File: config.mk
export PLATFORM = asap7
export DESIGN_NAME = req_encoder_flat
export DESIGN_NICKNAME = d
export VERILOG_FILES = /design/src/rtl/req_encoder_pkg.sv /design/src/rtl/req_encoder_if.sv /design/src/rtl/req_encoder_pri_enc16.sv /design/src/rtl/req_encoder.sv /design/src/flat_wrapper.sv
export SDC_FILE = /design/constraint.sdc
export NUM_CORES = 1
export LEC_CHECK = 0
export BUFFER_PORTS_ARGS = -buffer_cell BUFx2_ASAP7_75t_R
export CAP_MARGIN = 30
export CORE_ASPECT_RATIO = 1.75
export CORE_UTILIZATION = 60
export CORNER = BC
export CTS_BUF_LIST = BUFx2_ASAP7_75t_R
export DETAILED_ROUTE_END_ITERATION = 16
export GPL_ROUTABILITY_DRIVEN = 0
export GPL_TIMING_DRIVEN = 0
export PLACE_DENSITY = 0.8
export RECOVER_POWER = 25
export SLEW_MARGIN = 15
export SYNTH_ARGS = -nofsm -noshare
export SYNTH_HDL_FRONTEND = slang
export SYNTH_HIERARCHICAL = 1
export SYNTH_MINIMUM_KEEP_SIZE = 0
export SYNTH_SLANG_ARGS = --single-unit
File: constraint.sdc
# times in ps, capacitances in fF
create_clock -name clk -period 920 [get_ports clk]
set_input_delay 138 -clock clk [delete_from_list [all_inputs] [get_ports clk]]
set_output_delay 138 -clock clk [all_outputs]
set_load 5 [all_outputs]
File: src/rtl/req_encoder_pkg.sv
// Shared sizes, FSM encoding and bit-order helpers for the request encoder.
package req_encoder_pkg;

    localparam int REQ_N  = 16;
    localparam int CODE_W = 4;
    localparam int CNT_W  = 5;

    typedef enum logic [0:0] {
        IDLE = 1'b0,
        SHOW = 1'b1
    } state_t;

    // Team decoder order puts weight 8 on bit 0; the mapping is a bit reversal,
    // so the same function converts index->code and code->index.
    function automatic logic [CODE_W-1:0] swap_order(input logic [CODE_W-1:0] val);
        logic [CODE_W-1:0] res;
        for (int i = 0; i < CODE_W; i++) begin
            res[i] = val[CODE_W-1-i];
        end
        return res;
    endfunction

    function automatic logic [CNT_W-1:0] popcount(input logic [REQ_N-1:0] vec);
        logic [CNT_W-1:0] total;
        total = '0;
        for (int i = 0; i < REQ_N; i++) begin
            total = total + CNT_W'(vec[i]);
        end
        return total;
    endfunction

endpackage

File: src/rtl/req_encoder_if.sv
// Request/code bundle between a producer/consumer (master) and req_encoder (slave).
interface req_encoder_if;
    import req_encoder_pkg::*;

    // Handshake: a code transfers on a rising clk edge where v=1 and rdy=1;
    // while v=1 and rdy=0 the slave holds x and v stable.
    logic                e;
    logic [REQ_N-1:0]    d;
    logic                rdy;
    logic [CODE_W-1:0]   x;
    logic                v;
    logic [CNT_W-1:0]    cnt;
    logic                ov;
    logic [0:0]          fsm;

    modport master (
        output e, d, rdy,
        input  x, v, cnt, ov, fsm
    );

    modport slave (
        input  e, d, rdy,
        output x, v, cnt, ov, fsm
    );

endinterface

File: src/rtl/req_encoder_pri_enc16.sv
// Lowest-set-index priority encoder; code is emitted in team bit order.
module pri_enc16
    import req_encoder_pkg::*;
(
    input  logic [REQ_N-1:0]  vec,
    output logic [CODE_W-1:0] code,
    output logic              any
);

    always_comb begin
        code = '0;
        // Scan downward so the lowest set index is written last and wins.
        for (int i = REQ_N - 1; i >= 0; i--) begin
            if (vec[i]) begin
                code = swap_order(CODE_W'(i));
            end
        end
    end

    assign any = |vec;

endmodule

File: src/rtl/req_encoder.sv
// Pending-request register with a two-state presenter that serves the lowest index first.
module req_encoder
    import req_encoder_pkg::*;
(
    input  logic          clk,
    input  logic          rst,
    req_encoder_if.slave  bus
);

    localparam logic [0:0] ST_IDLE = IDLE;
    localparam logic [0:0] ST_SHOW = SHOW;

    logic [0:0]        state;
    logic [REQ_N-1:0]  p;
    logic [CODE_W-1:0] x_q;
    logic              v_q;
    logic [CNT_W-1:0]  cnt_q;
    logic              ov_q;

    logic              xfer;
    logic [REQ_N-1:0]  served;
    logic [REQ_N-1:0]  set_mask;
    logic [REQ_N-1:0]  p_rest;
    logic [REQ_N-1:0]  p_next;
    logic              ov_next;
    logic [CODE_W-1:0] win_code;
    logic              win_any;

    always_comb begin
        xfer     = (state == ST_SHOW) && bus.rdy;
        served   = '0;
        if (xfer) begin
            served = {{(REQ_N-1){1'b0}}, 1'b1} << swap_order(x_q);
        end
        set_mask = bus.e ? bus.d : '0;
        p_rest   = p & ~served;
        p_next   = p_rest | set_mask;
        ov_next  = |(set_mask & p & ~served);
    end

    // The winner is taken from p minus the bit being served; same-edge arrivals
    // only reach p_next, so they wait one edge before they can be presented.
    pri_enc16 u_pri (
        .vec  (p_rest),
        .code (win_code),
        .any  (win_any)
    );

    always_ff @(posedge clk) begin
        if (rst) begin
            state <= ST_IDLE;
            p     <= '0;
            x_q   <= '0;
            v_q   <= 1'b0;
            cnt_q <= '0;
            ov_q  <= 1'b0;
        end else begin
            p     <= p_next;
            cnt_q <= popcount(p_next);
            ov_q  <= ov_next;
            case (state)
                ST_IDLE: begin
                    if (bus.e && win_any) begin
                        x_q   <= win_code;
                        v_q   <= 1'b1;
                        state <= ST_SHOW;
                    end
                end
                ST_SHOW: begin
                    if (bus.rdy) begin
                        if (bus.e && win_any) begin
                            x_q <= win_code;
                        end else begin
                            v_q   <= 1'b0;
                            state <= ST_IDLE;
                        end
                    end
                end
                default: begin
                    state <= ST_IDLE;
                    v_q   <= 1'b0;
                end
            endcase
        end
    end

    assign bus.x   = x_q;
    assign bus.v   = v_q;
    assign bus.cnt = cnt_q;
    assign bus.ov  = ov_q;
    assign bus.fsm = state;

endmodule

File: src/flat_wrapper.sv
// flat-port wrapper written by rule: the top's interface ports become plain ports
module req_encoder_flat import req_encoder_pkg::*;
  (clk, rst, bus_e, bus_d, bus_rdy, bus_x, bus_v, bus_cnt, bus_ov, bus_fsm);
  req_encoder_if bus_i ();
  input  logic clk;
  input  logic rst;
  input wire logic [$bits(bus_i.e)-1:0] bus_e;
  input wire logic [$bits(bus_i.d)-1:0] bus_d;
  input wire logic [$bits(bus_i.rdy)-1:0] bus_rdy;
  output wire logic [$bits(bus_i.x)-1:0] bus_x;
  output wire logic [$bits(bus_i.v)-1:0] bus_v;
  output wire logic [$bits(bus_i.cnt)-1:0] bus_cnt;
  output wire logic [$bits(bus_i.ov)-1:0] bus_ov;
  output wire logic [$bits(bus_i.fsm)-1:0] bus_fsm;
  assign bus_i.e = bus_e;
  assign bus_i.d = bus_d;
  assign bus_i.rdy = bus_rdy;
  assign bus_x = bus_i.x;
  assign bus_v = bus_i.v;
  assign bus_cnt = bus_i.cnt;
  assign bus_ov = bus_i.ov;
  assign bus_fsm = bus_i.fsm;
  req_encoder u_core (.clk(clk), .rst(rst), .bus(bus_i));
endmodule
==> flow_metrics.tcl <==
set metrics [dict create \
    drive_gt1_share_pct 43.4 \
    ctsHoldBuffers 0 \
    finalNetCount 297 \
    first_pass_iters 2 \
    drtIter0Drc 57 \
    synthXorXnorAreaFrac_pct 2.83 \
    die_h_um 11.1 \
    report.final.slew_viol_count 0 \
    diodes 0 \
    rows 33 \
    path_buf_inv 4 \
    cts.clk_slew.worst_paths_ps 33 \
    dieArea_um2 79.8 \
    hpwl_um 464 \
    power.switching_mw 0.0761 \
    power_mw 0.196 \
    portBuffers 29 \
    min_period_over_period_pct 60.5 \
    tightest_slew_ps 71.4 \
    crit_top_cell "FAx1" \
    gr-usage-all-layers_pct 8.85 \
    viasPerCell 6.32 \
    postCtsSetupRepairBufs 0 \
    synth_compound_area_share_pct 20.3 \
    hold_class "flop to flop" \
    syn_avg_cell_area_um2 0.122 \
    crit_chain "BUFx2 -> NAND2x1 -> OR5x1 -> AND2x2 -> AO21x1 -> FAx1 -> INVx1 -> FAx1 -> INVx1 -> FAx1 -> INVx1 -> FAx1 -> OR2x2 -> FAx1 -> XNOR2x2 -> XNOR2x2 -> AND2x2" \
    die_w_um 7.20 \
    critical_path_class "input pin to flop" \
    ff_latch_area_um2 8.16 \
    critPathSlowestCell "FAx1" \
    power.density_mw_per_mm2 6060 \
    relSlewSlack_pct 77.7 \
    slowest_delay_ps 58 \
    grt_max_degree 15 \
    clk_path_buf_depth 2 \
    nFillCells 256 \
    max_freq_mhz 1800 \
    grt_pass1_wl_um 905 \
    cts_resized 0 \
    initial_core_util_pct 62.0 \
    num_vias 2091 \
    critical_path.top_delay_family "adder cells" \
    overflow 0 \
    end_kind "flop" \
    num_io_pins 32 \
    synth_top_area_share_pct 28.8 \
    status "finished clean" \
    start_kind "input pin" \
    cts_root_buf "BUFx2" \
    ys_top_cells_by_count "INVx1 (36), DFFHQNx1 (28), AND2x2 (26)" \
    clkPwrFrac_pct 9.0 \
    post-place-cells 328 \
    postSynth.asyncResetShare_pct 0 \
    finalWirelength_um 545 \
    grt_pass1_vias 2096 \
    p_int_mw 0.120 \
    cts_sinks 28 \
    yosys.area_share.simple_pct 29.4 \
    cellLeakagePower_nw 20.5 \
    fin_skew_ps 3.72 \
    hold_violations 0 \
    ys_ff_latch 28 \
    core-area_um2 45.7 \
    fin_crit_ps 556 \
    hold_depth 2 \
    synthCells 233 \
    p_sw_share_pct 38.8 \
    ir_drop_v 0.00252 \
    pwr-share-comb_pct 61.8 \
    routedWlPerCell_um 1.65 \
    max_cap_viol_count 0 \
    numCtsBuffers 3 \
    cp.arrival_ps 587 \
    synth_comb_area_leader "simple AND/OR/NAND/NOR gates" \
    multiInputGateArea_um2 16.9 \
    worst_hold_slack_ps 56.7 \
    area_delta_synth_final_pct 14.1 \
    cts_tree "done" \
    power_frac_seq_pct 29.2 \
    htreeDepth 1 \
    synth-seq-area-share_pct 28.8 \
    final_cells 331 \
    reg2regPathDepth 17 \
    yosysWarnings 34 \
    yosysTopAreaCell "DFFHQNx1" \
    crit_fanout 10 \
    cp.depth 17 \
    ys_types 36 \
    cp.required_ps 951 \
    yosysMostFrequentCell "INVx1" \
    fin_tns_setup_ps 0 \
    syn_area_um2 28.4 \
    synth_fa_ha_area_share_pct 7.66 \
    finalSetupViolations 0 \
    drc 0 \
    synth-main-ff-cell "DFFHQNx1" \
    antenna_left 0 \
    synthTopCellsByArea "DFFHQNx1 (29%), AND2x2 (8.0%), FAx1 (7.2%), INVx1 (5.6%), AOI21x1 (4.5%)" \
    clk_latency_ps 37 \
    synth_nets 263 \
    utilization_pct 70.8 \
    rsz0062_at_grt "false" \
]
-- worst min-delay path: cells and delay by family (launching register included) --
kind	cells	cell delay [ps]
buf+inv	1	5
compound gates	1	22
flops	1	44
-- routing by layer --
metal  track usage (%)  wire [um]
M2                16.2        166
M4                1.55         34
M3                20.1        303
M6                   0          0
M7                   0          0
M5                4.57         41
-- worst paths after layout --
path	start	end	slack [ps]
min reg2reg	u_core/bus.v	u_core/bus.v	57
max reg2reg	u_core/bus.x[1]	u_core/bus.cnt[2]	431
min	u_core/bus.v	u_core/bus.v	57
max	bus_rdy	u_core/bus.cnt[2]	364
-- per-stage QoR --
stage | area, um2 | setup WS, ps
finish | 32.4 | 364
global route | 32.4 | 349
global placement | 32.4 | 333
detailed placement | 32.4 | 332
CTS | 32.6 | 375
floorplan | 28.4 | 359
-- sequential cells by signal (all words and copies together) (netlist names) --
signal          flops
u_core/bus.x        4
u_core/bus.ov       1
u_core/bus.fsm      1
u_core/bus.cnt      5
u_core/bus.v        1
u_core/p           16
-- logic make-up after synthesis --
| logic type | Yosys count |
|---|---|
| buf+inv | 52 |
| flops | 28 |
| xor+xnor | 5 |
| compound gates | 52 |
| simple gates | 85 |
| fa+ha+maj | 11 |
-- final cells by class --
cell class / count / area share (%)
inverters: 40 / 5.86
repair buffers: 29 / 6.53
clock buffers: 3 / 0.676
well taps: 66 / 5.95
plain buffers: 12 / 3.60
flip-flops and latches: 28 / 25.2
multi-input cells: 153 / 52.2
-- cell usage in the layout (no fill, tap or decap), types with 4 or more instances in the layout --
| cell type | Yosys | final |
|---|---|---|
| AOI21x1 | 11 | 11 |
| DFFHQNx1 | 28 | 28 |
| OA211x2 | 6 | 6 |
| OR4x1 | 7 | 7 |
| AND4x2 | 6 | 6 |
| AO21x1 | 13 | 13 |
| OR3x1 | 5 | 5 |
| BUFx2 | 7 | 40 |
| OA21x2 | 9 | 9 |
| OR2x2 | 7 | 7 |
| AND2x2 | 26 | 26 |
| INVx1 | 36 | 36 |
| NOR2x1 | 12 | 12 |
| AO32x1 | 6 | 6 |
| BUFx6f | 5 | 4 |
| FAx1 | 10 | 10 |
| NAND2x1 | 9 | 9 |
-- power by group through the flow --
stage	Sequential, mW	Clock (mW)	Combinational, mW
detailed placement	0.0591	0	0.121
global placement	0.0590	0	0.121
CTS	0.0573	0.0176	0.122
floorplan	0.0589	0	0.107
global route	0.0576	0.0187	0.126
finish	0.0574	0.0177	0.121
No activity file was read; power rests on OpenSTA's default activity.
